==> src/rtl/gfsk_demodulator.sv <==
// GFSK demodulator: hysteresis zero-crossing detector, half-period
// measurement, tone classification, debounce and carrier-lock tracking.
//
// state    | meaning
// ---------+-----------------------------------------------------------
// ST_LOST  | no carrier; the next crossing starts a fresh measurement
// ST_ACQ   | one crossing seen; the next crossing gives a full interval
// ST_LOCK  | carrier present; every crossing issues a decision
module gfsk_demodulator #(
  parameter int HYST      = 8,
  parameter int PERIOD_TH = 24,
  parameter int CNT_W     = 8,
  parameter int TIMEOUT   = 255,
  parameter int DEBOUNCE  = 2
) (
  input  logic             sys_clk,
  input  logic             sys_rst_n,
  input  logic [7:0]       ad_data,
  input  logic             ad_valid,
  output logic             data_out,
  output logic             data_valid,
  output logic             dec_raw,
  output logic [CNT_W-1:0] half_len,
  output logic             locked
);

  localparam int RUN_W = $clog2(DEBOUNCE + 1);

  // Thresholds are widened to 9 bits so 128+HYST cannot wrap.
  localparam logic [8:0]       HI_TH  = 9'(128 + HYST);
  localparam logic [8:0]       LO_TH  = 9'(127 - HYST);
  localparam logic [CNT_W:0]   TO_EXT = (CNT_W + 1)'(TIMEOUT);
  localparam logic [CNT_W:0]   TH_EXT = (CNT_W + 1)'(PERIOD_TH);
  localparam logic [RUN_W-1:0] DEB    = RUN_W'(DEBOUNCE);

  typedef enum logic [1:0] {
    ST_LOST = 2'd0,
    ST_ACQ  = 2'd1,
    ST_LOCK = 2'd2
  } state_t;

  state_t           state;
  state_t           state_next;

  logic             sign;
  logic             sign_new;
  logic             crossing;
  logic             timeout_hit;
  logic             issue_dec;
  logic             dec_bit;
  logic [CNT_W-1:0] cnt;
  logic [CNT_W-1:0] cnt_next;
  logic [CNT_W-1:0] half_len_int;
  logic [CNT_W:0]   cnt_inc;
  logic [RUN_W-1:0] run;
  logic [RUN_W-1:0] run_next;
  logic             cand;
  logic             cand_next;
  logic             data_out_next;

  // Sign tracking with hysteresis, crossing detect and half-period counting
  always_comb begin
    sign_new = sign;
    if ({1'b0, ad_data} >= HI_TH) begin
      sign_new = 1'b1;
    end else if ({1'b0, ad_data} <= LO_TH) begin
      sign_new = 1'b0;
    end

    crossing     = ad_valid && (sign_new != sign);
    cnt_inc      = {1'b0, cnt} + (CNT_W + 1)'(1);
    half_len_int = cnt_inc[CNT_W] ? '1 : cnt_inc[CNT_W-1:0];
    // A crossing takes priority over a coincident timeout.
    timeout_hit  = ad_valid && !crossing && (cnt_inc >= TO_EXT);

    if (crossing) begin
      cnt_next = '0;
    end else if (cnt_inc >= TO_EXT) begin
      cnt_next = TO_EXT[CNT_W-1:0];
    end else begin
      cnt_next = cnt_inc[CNT_W-1:0];
    end

    dec_bit = ({1'b0, half_len_int} > TH_EXT);
  end

  // Lock state next-state logic; the LOST->ACQ interval is partial, so no decision
  always_comb begin
    state_next = state;
    issue_dec  = 1'b0;
    if (crossing) begin
      case (state)
        ST_LOST: state_next = ST_ACQ;
        default: begin
          state_next = ST_LOCK;
          issue_dec  = 1'b1;
        end
      endcase
    end else if (timeout_hit) begin
      state_next = ST_LOST;
    end
  end

  // Debounce: data_out follows the candidate once it has repeated DEBOUNCE times
  always_comb begin
    cand_next     = cand;
    run_next      = run;
    data_out_next = data_out;
    if (issue_dec) begin
      if (dec_bit == cand) begin
        run_next = (run >= DEB) ? DEB : run + RUN_W'(1);
      end else begin
        cand_next = dec_bit;
        run_next  = RUN_W'(1);
      end
      if (run_next == DEB) begin
        data_out_next = cand_next;
      end
    end else if (timeout_hit) begin
      cand_next = 1'b0;
      run_next  = '0;
    end
  end

  // Lock state register
  always_ff @(posedge sys_clk) begin
    if (!sys_rst_n) begin
      state <= ST_LOST;
    end else begin
      state <= state_next;
    end
  end

  // Datapath registers; everything except the valid pulse holds while ad_valid is low
  always_ff @(posedge sys_clk) begin
    if (!sys_rst_n) begin
      sign       <= 1'b0;
      cnt        <= '0;
      run        <= '0;
      cand       <= 1'b0;
      data_out   <= 1'b0;
      data_valid <= 1'b0;
      dec_raw    <= 1'b0;
      half_len   <= '0;
    end else begin
      data_valid <= issue_dec;
      if (ad_valid) begin
        sign     <= sign_new;
        cnt      <= cnt_next;
        run      <= run_next;
        cand     <= cand_next;
        data_out <= data_out_next;
        if (issue_dec) begin
          dec_raw  <= dec_bit;
          half_len <= half_len_int;
        end
      end
    end
  end

  assign locked = (state == ST_LOCK);

endmodule

==> config.mk <==
export PLATFORM = asap7
export DESIGN_NAME = gfsk_demodulator
export DESIGN_NICKNAME = d
export VERILOG_FILES = /design/src/rtl/gfsk_demodulator.sv
export SDC_FILE = /design/constraint.sdc
export NUM_CORES = 1
export LEC_CHECK = 0
export BUFFER_PORTS_ARGS = -buffer_cell BUFx2_ASAP7_75t_R
export CORE_MARGIN = 1
export CORE_UTILIZATION = 45
export CORNER = TC
export CTS_CLUSTER_SIZE = 8
export DETAILED_ROUTE_END_ITERATION = 8
export GPL_TIMING_DRIVEN = 0
export PLACE_DENSITY = 0.64
export SKIP_LAST_GASP = 1
export SLEW_MARGIN = 25
export SYNTH_ARGS = -nofsm -noshare
export SYNTH_HDL_FRONTEND = slang
export SYNTH_SLANG_ARGS = --single-unit
==> constraint.sdc <==
# times in ps, capacitances in fF
create_clock -name sys_clk -period 430 [get_ports sys_clk]
set_clock_uncertainty 15 [all_clocks]
set_input_delay 64.5 -clock sys_clk [delete_from_list [all_inputs] [get_ports sys_clk]]
set_output_delay 64.5 -clock sys_clk [all_outputs]
set_load 1 [all_outputs]
==> results of run 1 <==
[power by group through the flow]
stage               Sequential (mW)  Clock, mW  Combinational [mW]
detailed placement           0.0754          0              0.0175
finish                       0.0722     0.0527              0.0175
global placement             0.0754          0              0.0173
floorplan                    0.0753          0              0.0139
CTS                          0.0722     0.0533              0.0176
global route                 0.0723     0.0551              0.0184
[layout make-up]
type                    count  area (µm²)  area share
clock buffers               4       0.656      0.0284
inverters                  21       0.933      0.0404
flip-flops and latches     25        7.29       0.316
well taps                  48        1.40      0.0606
multi-input cells         105        10.7       0.464
plain buffers              10       0.860      0.0373
repair buffers             17        1.24      0.0537
[worst max path at each step]
stage	endpoint	slack [ps]	depth (start not counted)
floorplan	data_out$_SDFFE_PN0P_	125	7
global placement	data_out$_SDFFE_PN0P_	105	7
detailed placement	data_out$_SDFFE_PN0P_	102	7
CTS	state[0]$_SDFFE_PN0P_	118	6
global route	state[0]$_SDFFE_PN0P_	110	6
finish	state[0]$_SDFFE_PN0P_	117	6
[per-stage QoR]
step	total power, mW	cell area, µm²	utilization
4_1_cts	0.143	23.1	0.541
5_1_grt	0.146	23.1	0.541
2_1_floorplan	0.0891	19.8	-
3_5_place_dp	0.0930	22.4	0.525
3_3_place_gp	0.0927	22.4	0.525
6_report	0.142	23.1	0.541
[flip-flops by register name, indices dropped and copies added, names as in the netlist]
signal / cells
dec_raw: 1
cnt: 8
run: 2
data_out: 1
sign: 1
data_valid: 1
half_len: 8
state: 2
cand: 1
[cell families after synthesis]
kind of cell | count (synthesis) | share of synthesized area
xor gates and xnor gates | 3 | 0.0243
AOI/OAI and AO/OA | 40 | 0.223
DFF | 25 | 0.368
buffers and inverters | 31 | 0.0906
and+or+nand+nor | 62 | 0.294
[placed cells by master (no fill, tap or decap), types with 4 or more instances in the layout]
cell                  Yosys  layout
AO32x1_ASAP7_75t_R        5       5
DFFHQNx1_ASAP7_75t_R     25      25
AOI21x1_ASAP7_75t_R       4       4
AND3x1_ASAP7_75t_R        6       6
AO22x1_ASAP7_75t_R        4       4
NAND2x1_ASAP7_75t_R      14      14
NOR2x1_ASAP7_75t_R        6       6
OA21x2_ASAP7_75t_R        6       6
BUFx2_ASAP7_75t_R         5      25
OR3x1_ASAP7_75t_R         9       9
OA211x2_ASAP7_75t_R       7       7
INVx1_ASAP7_75t_R        20      20
AND4x1_ASAP7_75t_R        4       4
OR4x1_ASAP7_75t_R         5       5
AND2x2_ASAP7_75t_R        7       7
AO21x1_ASAP7_75t_R        9       9
BUFx3_ASAP7_75t_R         4       4
OR2x2_ASAP7_75t_R         6       6
OAI21x1_ASAP7_75t_R       4       4
[critical path, cell delays in order (launching register included)]
cell	delay [ps]
DFFHQNx1_ASAP7_75t_R	83
OR5x1_ASAP7_75t_R	52
BUFx3_ASAP7_75t_R	26
OR3x2_ASAP7_75t_R	43
OA21x2_ASAP7_75t_R	22
OR3x1_ASAP7_75t_R	39
AO32x1_ASAP7_75t_R	35
[per-layer routing]
layer  vias to the layer above  routed length, µm  track usage
M4                          14                 27       0.0169
M6                           0                  0            0
M7                           -                  0            0
M5                           0                 15       0.0262
M1                         595                  -            -
M2                         731                142        0.132
M3                          56                174        0.123
==> load_flow_metrics.sql, run 1 <==
INSERT INTO impl_metrics (metric_group, metric, value, unit) VALUES
('min_path', 'hp-start', 'sys_rst_n', ''),
('routing', 'drt-total-wl', '359', 'µm'),
('sta', 'final_critical_path_setup_slack', '117', 'ps'),
('clocking', 'clock-root-buffer', 'BUFx2_ASAP7_75t_R', ''),
('worst_setup_path', 'worstSetupEndpointType', 'flop', ''),
('routing', 'drt_first_pass_iters', '2', ''),
('synth', 'seq_area_frac_synth', '0.368', ''),
('worst_setup_path', 'r2r-end', 'state[0]$_SDFFE_PN0P_', ''),
('clocking', 'clk_pin_slew', '46', 'ps'),
('finish', 'finalNonFillerCells', '230', ''),
('clocking', 'clock_tree.htree_level_count', '1', ''),
('synth', 'post-synth-top-count-cell', 'DFFHQNx1_ASAP7_75t_R', ''),
('grt', 'groute.usage.overall', '0.0613', ''),
('clocking', 'cts_tree', 'done', ''),
('routing', 'drc_errors_left', '0', ''),
('power', 'p_clk_frac', '0.370', ''),
('grt', 'grt.overflow.total', '0', ''),
('floorplan', 'die_h', '8.63', 'µm'),
('routing', 'num_vias', '1396', ''),
('floorplan', 'die-width', '8.63', 'µm'),
('clocking', 'worst_skew_pair.late_latency', '52', 'ps'),
('sta', 'hold_violations_final', '0', ''),
('clocking', 'post-cts-setup-buffers', '0', ''),
('finish', 'areaGrowthSynthToFinish', '16.7', '%'),
('floorplan', 'initial_utilization', '0.463', ''),
('clocking', 'cts_buffer_depth', '2', ''),
('synth', 'yosys_register_bits', '25', ''),
('worst_setup_path', 'critical_path.reg2reg.startpoint', 'cnt[3]$_SDFFE_PN0P_', ''),
('power', 'switchingPower', '33.0', 'µW'),
('routing', 'drt_iter0_markers', '23', ''),
('synth', 'synth_top_cells_by_count', 'DFFHQNx1_ASAP7_75t_R (25), INVx1_ASAP7_75t_R (20), NAND2x1_ASAP7_75t_R (14)', ''),
('grt', 'number_of_global_route_vias_before_repair', '1391', ''),
('run_status', 'run_status', 'finished, final reports clean', ''),
('sta', 'setup_repair_after_global_routing_missed_its_margin', 'no', ''),
('placement', 'hpwl_after_detailed_placement', '270', 'µm'),
('power', 'ir_drop', '0.00173', 'V'),
('worst_setup_path', 'rrSetupSlack', '117', 'ps'),
('placement', 'io_buffers', '17', ''),
('grt', 'maximum_number_of_pins_on_one_net_before_global_route_repair', '16', ''),
('floorplan', 'placement_rows', '24', ''),
('synth', 'syn-instance-count', '161', ''),
('sta', 'finalSetupViolations', '0', ''),
('floorplan', 'floorplan.core_area', '42.7', 'µm²'),
('worst_setup_path', 'worstPathArrival', '353', 'ps'),
('sta', 'timing.slew.headroom', '0.782', ''),
('min_path', 'worstHoldPathCells', '2', ''),
('synth', 'synthesis.area_per_instance', '0.123', 'µm²'),
('placement', 'placedCellCount', '226', ''),
('power', 'intPower', '109', 'µW'),
('worst_setup_path', 'timing.setup.critical_path_class', 'flop to flop', ''),
('placement', 'gp_routability_congestion', '0.488', ''),
('finish', 'layout.filler_cells', '241', ''),
('synth', 'synth_top_area_frac', '0.368', ''),
('synth', 'postSynth.topFlopCell', 'DFFHQNx1_ASAP7_75t_R', ''),
('worst_setup_path', 'worst_setup_path_startpoint', 'cnt[3]$_SDFFE_PN0P_', ''),
('clocking', 'clkSinkCount', '25', ''),
('sta', 'worst_hold_slack', '24.9', 'ps'),
('flow_run', 'timing.max_cap.violations', '0', ''),
('min_path', 'hold_end', 'run[1]$_SDFFE_PN0P_', ''),
('sta', 'worst-slew-pin-transition', '69.6', 'ps'),
('grt', 'grt_pass1_wl', '598', 'µm'),
('floorplan', 'floorplan.die_area', '74.5', 'µm²'),
('finish', 'antennaDiodeCount', '0', ''),
('power', 'power_frac_seq', '0.507', ''),
('sta', 'finalMaxSlewViolations', '0', ''),
('synth', 'yosysWarningCount', '1', ''),
('synth', 'yosysTopAreaCell', 'DFFHQNx1_ASAP7_75t_R', ''),
('power', 'p_leak', '21.9', 'nW'),
('power', 'power.switching_fraction', '0.232', ''),
('power', 'power_frac_comb', '0.123', ''),
('finish', 'final_nets', '194', '');
Power figures use the tool's default switching activity.
==> run 2: changes to the inputs <==
==> constraint.sdc (replaced) <==
# times in ps, capacitances in fF
create_clock -name sys_clk -period 290 [get_ports sys_clk]
set_clock_uncertainty 15 [all_clocks]
set_input_delay 43.5 -clock sys_clk [delete_from_list [all_inputs] [get_ports sys_clk]]
set_output_delay 43.5 -clock sys_clk [all_outputs]
set_load 1 [all_outputs]
==> run 2 against run 1 <==
- the flow now finishes with violations (setup timing)
- cell count increased by 3.5%
- first-iteration DRC count increased by 30%
- sequential power rose by 48%
- via count grew 5.2%
- flip-flop and latch count stayed put
- routed wire length rose by 3.1%
- global-route usage about the same
- fmax up 7.3%
- largest cell class unchanged
- largest power group unchanged
==> load_flow_metrics.sql, run 2 (synthesis results as in run 1) <==
INSERT INTO impl_metrics (metric_group, metric, value, unit) VALUES
('worst_setup_path', 'max_stage_delay', '70', 'ps'),
('placement', 'placedCellCount', '226', ''),
('routing', 'drt-total-wl', '370', 'µm'),
('worst_setup_path', 'timing.setup.critical_path_class', 'flop to flop', ''),
('grt', 'grtUsagem3', '0.124', ''),
('worst_setup_path', 'critical_path_depth', '6', ''),
('floorplan', 'die_h', '8.63', 'µm'),
('routing', 'drc_errors_left', '0', ''),
('worst_setup_path', 'r2r-end', 'state[0]$_SDFFE_PN0P_', ''),
('finish', 'areaGrowthSynthToFinish', '20.3', '%'),
('worst_setup_path', 'timing.critical_path.max_delay_family', 'simple AND/OR/NAND/NOR gates', ''),
('run_status', 'run_status', 'complete, but fails checks', ''),
('sta', 'finalMaxSlewViolations', '0', ''),
('finish', 'antennaDiodeCount', '0', ''),
('grt', 'number_of_global_route_vias_before_repair', '1396', ''),
('clocking', 'cts_buffer_depth', '2', ''),
('grt', 'grt.overflow.total', '0', ''),
('clocking', 'clock-root-buffer', 'BUFx2_ASAP7_75t_R', ''),
('worst_setup_path', 'worstSetupEndpointType', 'flop', ''),
('clocking', 'clkSinkCount', '25', ''),
('sta', 'final_critical_path_setup_slack', '-1.47', 'ps'),
('finish', 'fin_util', '0.558', ''),
('sta', 'min_period_over_period', '1.01', ''),
('worst_setup_path', 'cp_num_buf_inv', '1', ''),
('clocking', 'worst_skew_pair.late_latency', '52', 'ps'),
('floorplan', 'initial_utilization', '0.463', ''),
('run_status', 'violations', 'setup timing', ''),
('min_path', 'hp-start', 'sys_rst_n', ''),
('placement', 'dpl_worst_slack', '-18.1', 'ps'),
('clocking', 'cts_tree', 'done', ''),
('grt', 'grt_pass1_wl', '600', 'µm'),
('routing', 'num_vias', '1468', ''),
('clocking', 'clock_tree.htree_level_count', '1', ''),
('worst_setup_path', 'critical_path_peak_fanout', '5', ''),
('floorplan', 'floorplan.core_area', '42.7', 'µm²'),
('finish', 'multi_input_comb_area', '10.7', 'µm²'),
('routing', 'drt_first_pass_iters', '2', ''),
('routing', 'avgRoutedWirePerCell', '1.55', 'µm'),
('finish', 'finalNonFillerCells', '238', ''),
('flow_run', 'timing.max_cap.violations', '0', ''),
('grt', 'maximum_number_of_pins_on_one_net_before_global_route_repair', '16', ''),
('sta', 'finalSetupViolations', '1', ''),
('routing', 'vias_per_cell', '6.17', ''),
('clocking', 'cts-buffers-inserted', '3', ''),
('floorplan', 'die-width', '8.63', 'µm'),
('power', 'p_leak', '23.6', 'nW'),
('floorplan', 'floorplan.die_area', '74.5', 'µm²'),
('finish', 'area.sequential', '7.30', 'µm²'),
('sta', 'finalCriticalPeriod', '291', 'ps'),
('placement', 'io_buffers', '17', ''),
('grt', 'groute.usage.overall', '0.0613', ''),
('worst_setup_path', 'rrSetupSlack', '-1', 'ps'),
('worst_setup_path', 'timing.critical_path.from_type', 'flop', ''),
('finish', 'biggest_regs', 'cnt x8, half_len x8', ''),
('finish', 'final_nets', '202', ''),
('finish', 'proportion_of_layout_cells_with_a_drive_suffix_above_1', '0.379', ''),
('grt', 'gr-max-usage-layer', 'M2', ''),
('finish', 'layout.filler_cells', '239', ''),
('finish', 'layout.cells.most_common_list', 'BUFx2_ASAP7_75t_R (24), DFFHQNx1_ASAP7_75t_R (24), INVx1_ASAP7_75t_R (20), NAND2x1_ASAP7_75t_R (14), BUFx3_ASAP7_75t_R (13)', ''),
('sta', 'achievable-frequency', '3430', 'MHz'),
('floorplan', 'ios', '23', ''),
('min_path', 'worstHoldPathCells', '2', ''),
('worst_setup_path', 'critical_path.reg2reg.startpoint', 'cnt[4]$_SDFFE_PN0P_', ''),
('floorplan', 'placement_rows', '24', ''),
('worst_setup_path', 'worstRegToRegCells', '6', ''),
('routing', 'drt_iter0_markers', '30', ''),
('min_path', 'hold_end', 'run[1]$_SDFFE_PN0P_', ''),
('clocking', 'cts_hold_repair_buffers', '0', ''),
('grt', 'globalRoutem4Util', '0.0185', ''),
('sta', 'worst-slew-pin-transition', '72.8', 'ps'),
('min_path', 'min-delay-path-class', 'input pin to flop', ''),
('placement', 'gp_routability_congestion', '0.482', ''),
('routing', 'ant_nets', '0', ''),
('worst_setup_path', 'worst_setup_path_startpoint', 'cnt[4]$_SDFFE_PN0P_', ''),
('power', 'ir_drop', '0.00252', 'V'),
('power', 'fin_total_pwr', '212', 'µW'),
('worst_setup_path', 'cp_data_required_time', '331', 'ps'),
('sta', 'setup_repair_after_global_routing_missed_its_margin', 'yes', ''),
('grt', 'grt.m2_usage', '0.136', ''),
('sta', 'hold_violations_final', '0', ''),
('worst_setup_path', 'worstPathArrival', '333', 'ps'),
('worst_setup_path', 'crit_chain', 'OR5x1, BUFx3, OR3x2, OA21x2, OR3x1, AO32x1', ''),
('sta', 'timing.slew.headroom', '0.773', ''),
('clocking', 'clk_pin_slew', '48', 'ps'),
('worst_setup_path', 'cpMaxStageDelayCell', 'DFFHQNx1_ASAP7_75t_R', ''),
('placement', 'hpwl_after_detailed_placement', '263', 'µm'),
('power', 'p_per_area', '8920', 'nW/µm²');
-- run 2: worst max path at each step --
stage	end	slack [ps]
detailed placement	state[0]$_SDFFE_PN0P_	-18
CTS	state[0]$_SDFFE_PN0P_	-9
floorplan	state[0]$_SDFFE_PN0P_	-2
finish	state[0]$_SDFFE_PN0P_	-1
global placement	state[0]$_SDFFE_PN0P_	-16
global route	state[0]$_SDFFE_PN0P_	-8
-- run 2: layout make-up --
cell class,count,share of cell area
buffer,8,0.0294
clock buffer,4,0.0276
inverter,21,0.0392
multi-input combinational,105,0.449
sequential,25,0.307
tap,48,0.0588
timing repair buffer,27,0.0888
-- run 2: power breakdown --
group          leakage (nW)  switching (mW)  internal [mW]  total [mW]
Sequential             5.56         0.00190          0.105       0.107
Clock                 0.921          0.0338         0.0449      0.0786
Combinational          17.1          0.0141         0.0126      0.0268
Total                  23.6          0.0498          0.163       0.212
-- run 2: layer usage --
layer	vias to the layer above	share of wire	routed length [µm]
M1	611	-	-
M2	769	0.41	150
M3	72	0.50	184
M4	16	0.065	24
M5	0	0.030	11
M6	0	0	0
M7	-	0	0
-- run 2: timing repair --
action | in CTS | in global routing
gates resized for setup | 2 | 1
pin swaps | 4 | 3
endpoints found under the setup margin | 9 | 9
setup buffers | 5 | 5
-- run 2: metrics by stage --
stage | instance area [µm²] | hold WS (ps) | TNS (ps)
finish | 23.8 | 3.18 | -1.47
floorplan | 19.8 | 49.1 | -4.05
CTS | 23.5 | 2.74 | -27.7
global route | 23.8 | 2.94 | -28.2
detailed placement | 22.4 | 48.5 | -124
global placement | 22.4 | 48.8 | -101
==> run 3: changes to the inputs <==
--- a/config.mk
+++ b/config.mk
@@ -13,6 +13,7 @@
 export DETAILED_ROUTE_END_ITERATION = 8
 export GPL_TIMING_DRIVEN = 0
 export PLACE_DENSITY = 0.64
+export REMOVE_ABC_BUFFERS = 1
 export SKIP_LAST_GASP = 1
 export SLEW_MARGIN = 25
 export SYNTH_ARGS = -nofsm -noshare
==> run 3 against run 2 <==
- the flow now finishes without violations
- core utilization decreased by 0.65 points
- largest cell class unchanged
- sequential power hardly changed
- first-iteration DRC count grew 3.3%
- critical path depth shrank 1
- non-clock buffer count is 2 lower
- via count increased by 0.20%
- sequential share of layout area is 0.49 points higher
- critical endpoint unchanged
- combinational power barely moved
- final area is 1.2% lower
==> load_flow_metrics.sql, run 3 (synthesis results as in run 1) <==
INSERT INTO impl_metrics (metric_group, metric, value, unit) VALUES
('placement', 'dpl_worst_slack', '-90.2', 'ps'),
('floorplan', 'initial_utilization', '0.463', ''),
('power', 'p_clk_frac', '0.248', ''),
('floorplan', 'ios', '23', ''),
('sta', 'min_period_over_period', '0.996', ''),
('min_path', 'hold_end', 'cnt[6]$_SDFFE_PN0P_', ''),
('sta', 'timing.slew.headroom', '0.710', ''),
('floorplan', 'die-width', '8.63', 'µm'),
('power', 'power_frac_comb', '0.149', ''),
('finish', 'finalInstanceArea', '23.5', 'µm²'),
('sta', 'worst-slew-pin-transition', '92.8', 'ps'),
('power', 'fin_total_pwr', '178', 'µW'),
('finish', 'layout.cells.most_common', 'BUFx2_ASAP7_75t_R', ''),
('grt', 'maximum_number_of_pins_on_one_net_before_global_route_repair', '20', ''),
('placement', 'post_detailed_placement_cell_area', '21.7', 'µm²'),
('power', 'intPower', '132', 'µW'),
('clocking', 'cts_buffer_depth', '2', ''),
('routing', 'avgRoutedWirePerCell', '1.56', 'µm'),
('power', 'ir_drop', '0.00178', 'V'),
('routing', 'drt-total-wl', '370', 'µm'),
('grt', 'grt.overflow.total', '0', ''),
('worst_setup_path', 'timing.critical_path.from_type', 'flop', ''),
('placement', 'gp_routability_congestion', '0.486', ''),
('worst_setup_path', 'cp_data_required_time', '326', 'ps'),
('min_path', 'hp-start', 'sys_rst_n', ''),
('floorplan', 'floorplan.die_area', '74.5', 'µm²'),
('floorplan', 'floorplan.core_area', '42.7', 'µm²'),
('finish', 'layout.cells.most_common_list', 'BUFx2_ASAP7_75t_R (23), DFFHQNx1_ASAP7_75t_R (22), INVx1_ASAP7_75t_R (20), NAND2x1_ASAP7_75t_R (14), BUFx3_ASAP7_75t_R (12)', ''),
('sta', 'achievable-frequency', '3460', 'MHz'),
('floorplan', 'die_h', '8.63', 'µm'),
('min_path', 'worstHoldPathCells', '2', ''),
('routing', 'drt_first_pass_iters', '2', ''),
('worst_setup_path', 'timing.setup.critical_path_class', 'flop to flop', ''),
('routing', 'ant_nets', '0', ''),
('routing', 'num_vias', '1471', ''),
('power', 'p_per_area', '7580', 'nW/µm²'),
('sta', 'hold_violations_final', '0', ''),
('clocking', 'cts-buffers-inserted', '3', ''),
('grt', 'groute.usage.overall', '0.0624', ''),
('sta', 'finalSetupViolations', '0', ''),
('grt', 'number_of_global_route_vias_before_repair', '1361', ''),
('sta', 'final_critical_path_setup_slack', '1.02', 'ps'),
('routing', 'drt_iter0_markers', '31', ''),
('clocking', 'cts_tree', 'done', ''),
('power', 'power.switching_fraction', '0.259', ''),
('finish', 'areaGrowthSynthToFinish', '18.9', '%'),
('sta', 'finalCriticalPeriod', '289', 'ps'),
('floorplan', 'placement_rows', '24', ''),
('routing', 'vias_per_cell', '6.21', ''),
('clocking', 'clock-root-buffer', 'BUFx2_ASAP7_75t_R', ''),
('sta', 'finalMaxSlewViolations', '0', ''),
('finish', 'proportion_of_layout_cells_with_a_drive_suffix_above_1', '0.386', ''),
('placement', 'io_buffers', '19', ''),
('finish', 'final_nets', '201', ''),
('power', 'switchingPower', '46.2', 'µW'),
('run_status', 'run_status', 'finished, final reports clean', ''),
('routing', 'drc_errors_left', '0', ''),
('grt', 'grt_pass1_wl', '601', 'µm'),
('sta', 'setup_repair_after_global_routing_missed_its_margin', 'yes', ''),
('power', 'power_frac_seq', '0.603', ''),
('finish', 'biggest_regs', 'cnt x8, half_len x8', ''),
('clocking', 'clk_pin_slew', '41', 'ps'),
('worst_setup_path', 'worstSetupEndpointType', 'flop', ''),
('finish', 'antennaDiodeCount', '0', ''),
('worst_setup_path', 'worstRegToRegCells', '5', ''),
('worst_setup_path', 'critical_path_peak_fanout', '5', ''),
('clocking', 'worst_skew_pair.late_latency', '50', 'ps'),
('worst_setup_path', 'rrSetupSlack', '1', 'ps'),
('min_path', 'min-delay-path-class', 'input pin to flop', ''),
('clocking', 'clkSinkCount', '25', ''),
('worst_setup_path', 'r2r-end', 'state[0]$_SDFFE_PN0P_', ''),
('worst_setup_path', 'worstPathArrival', '325', 'ps'),
('power', 'p_leak', '23.2', 'nW'),
('worst_setup_path', 'critical_path.reg2reg.startpoint', 'cnt[0]$_SDFFE_PN0P_', ''),
('clocking', 'clock_tree.htree_level_count', '1', ''),
('flow_run', 'timing.max_cap.violations', '0', ''),
('placement', 'hpwl_after_detailed_placement', '249', 'µm');
-- run 3: cell types whose count changed in the layout (fill, tap and decap cells not counted) --
cell                  change
DFFHQNx2_ASAP7_75t_R      +2
BUFx24_ASAP7_75t_R        -1
AO22x2_ASAP7_75t_R        +1
DFFHQNx1_ASAP7_75t_R      -2
BUFx6f_ASAP7_75t_R        +1
BUFx2_ASAP7_75t_R         -1
BUFx3_ASAP7_75t_R         -1
-- run 3: worst max-delay path by stage --
stage                        start               endpoint  cells past startpoint
3_5_place_dp              ad_valid      cand$_SDFFE_PN0P_                      6
6_report       cnt[0]$_SDFFE_PN0P_  state[0]$_SDFFE_PN0P_                      5
2_1_floorplan           ad_data[3]      cand$_SDFFE_PN0P_                      5
4_1_cts        cnt[0]$_SDFFE_PN0P_  state[0]$_SDFFE_PN0P_                      6
5_1_grt        cnt[0]$_SDFFE_PN0P_  state[0]$_SDFFE_PN0P_                      5
3_3_place_gp              ad_valid      cand$_SDFFE_PN0P_                      6
-- run 3: cell type report --
cell class / count / area (µm²)
sequential: 25 / 7.33
timing repair buffer: 33 / 2.73
inverter: 21 / 0.933
fill: 239 / 19.2
tap: 48 / 1.40
multi-input combinational: 106 / 10.8
clock buffer: 4 / 0.292
-- run 3: power groups by stage --
stage	logic, mW	clock network, mW	registers [mW]
final	0.0266	0.0442	0.108
after global routing	0.0278	0.0476	0.108
after CTS	0.0253	0.0449	0.108
after detailed placement	0.0229	0	0.113
after global placement	0.0227	0	0.113
after floorplan	0.0163	0	0.113
-- run 3: what timing repair did --
| item | CTS | global route |
|---|---|---|
| setup buffers | 7 | 7 |
| endpoints found under the hold margin | 0 | 0 |
| pin swaps | 3 | 5 |
| gates cloned | 1 | 0 |
| resized for setup | 4 | 4 |
| hold buffers | 0 | 0 |
| setup endpoints to repair | 19 | 4 |
-- run 3: critical path, stage by stage, from the launching register on --
cell and delay (ps):
DFFHQNx2_ASAP7_75t_R 71, OR5x1_ASAP7_75t_R 60, OR3x2_ASAP7_75t_R 44, OA21x2_ASAP7_75t_R 21, OR3x1_ASAP7_75t_R 40, AO32x1_ASAP7_75t_R 38
-- run 3: layer usage --
layer	global-route usage	wire length (µm)	vias to the layer above
M7	0	0	-
M3	0.125	180	62
M5	0.0217	8	0
M2	0.136	150	787
M4	0.0207	30	10
M1	-	-	612
M6	0	0	0
-- run 3: through the flow --
stage	cells	utilization	hold slack [ps]	setup TNS [ps]
4_1_cts	230	0.534	13.4	0
6_report	237	0.551	15.0	0
3_5_place_dp	218	0.509	48.9	-1067
3_3_place_gp	218	0.509	48.4	-1010
5_1_grt	237	0.551	13.8	-6.26
2_1_floorplan	151	-	30.4	-98.6
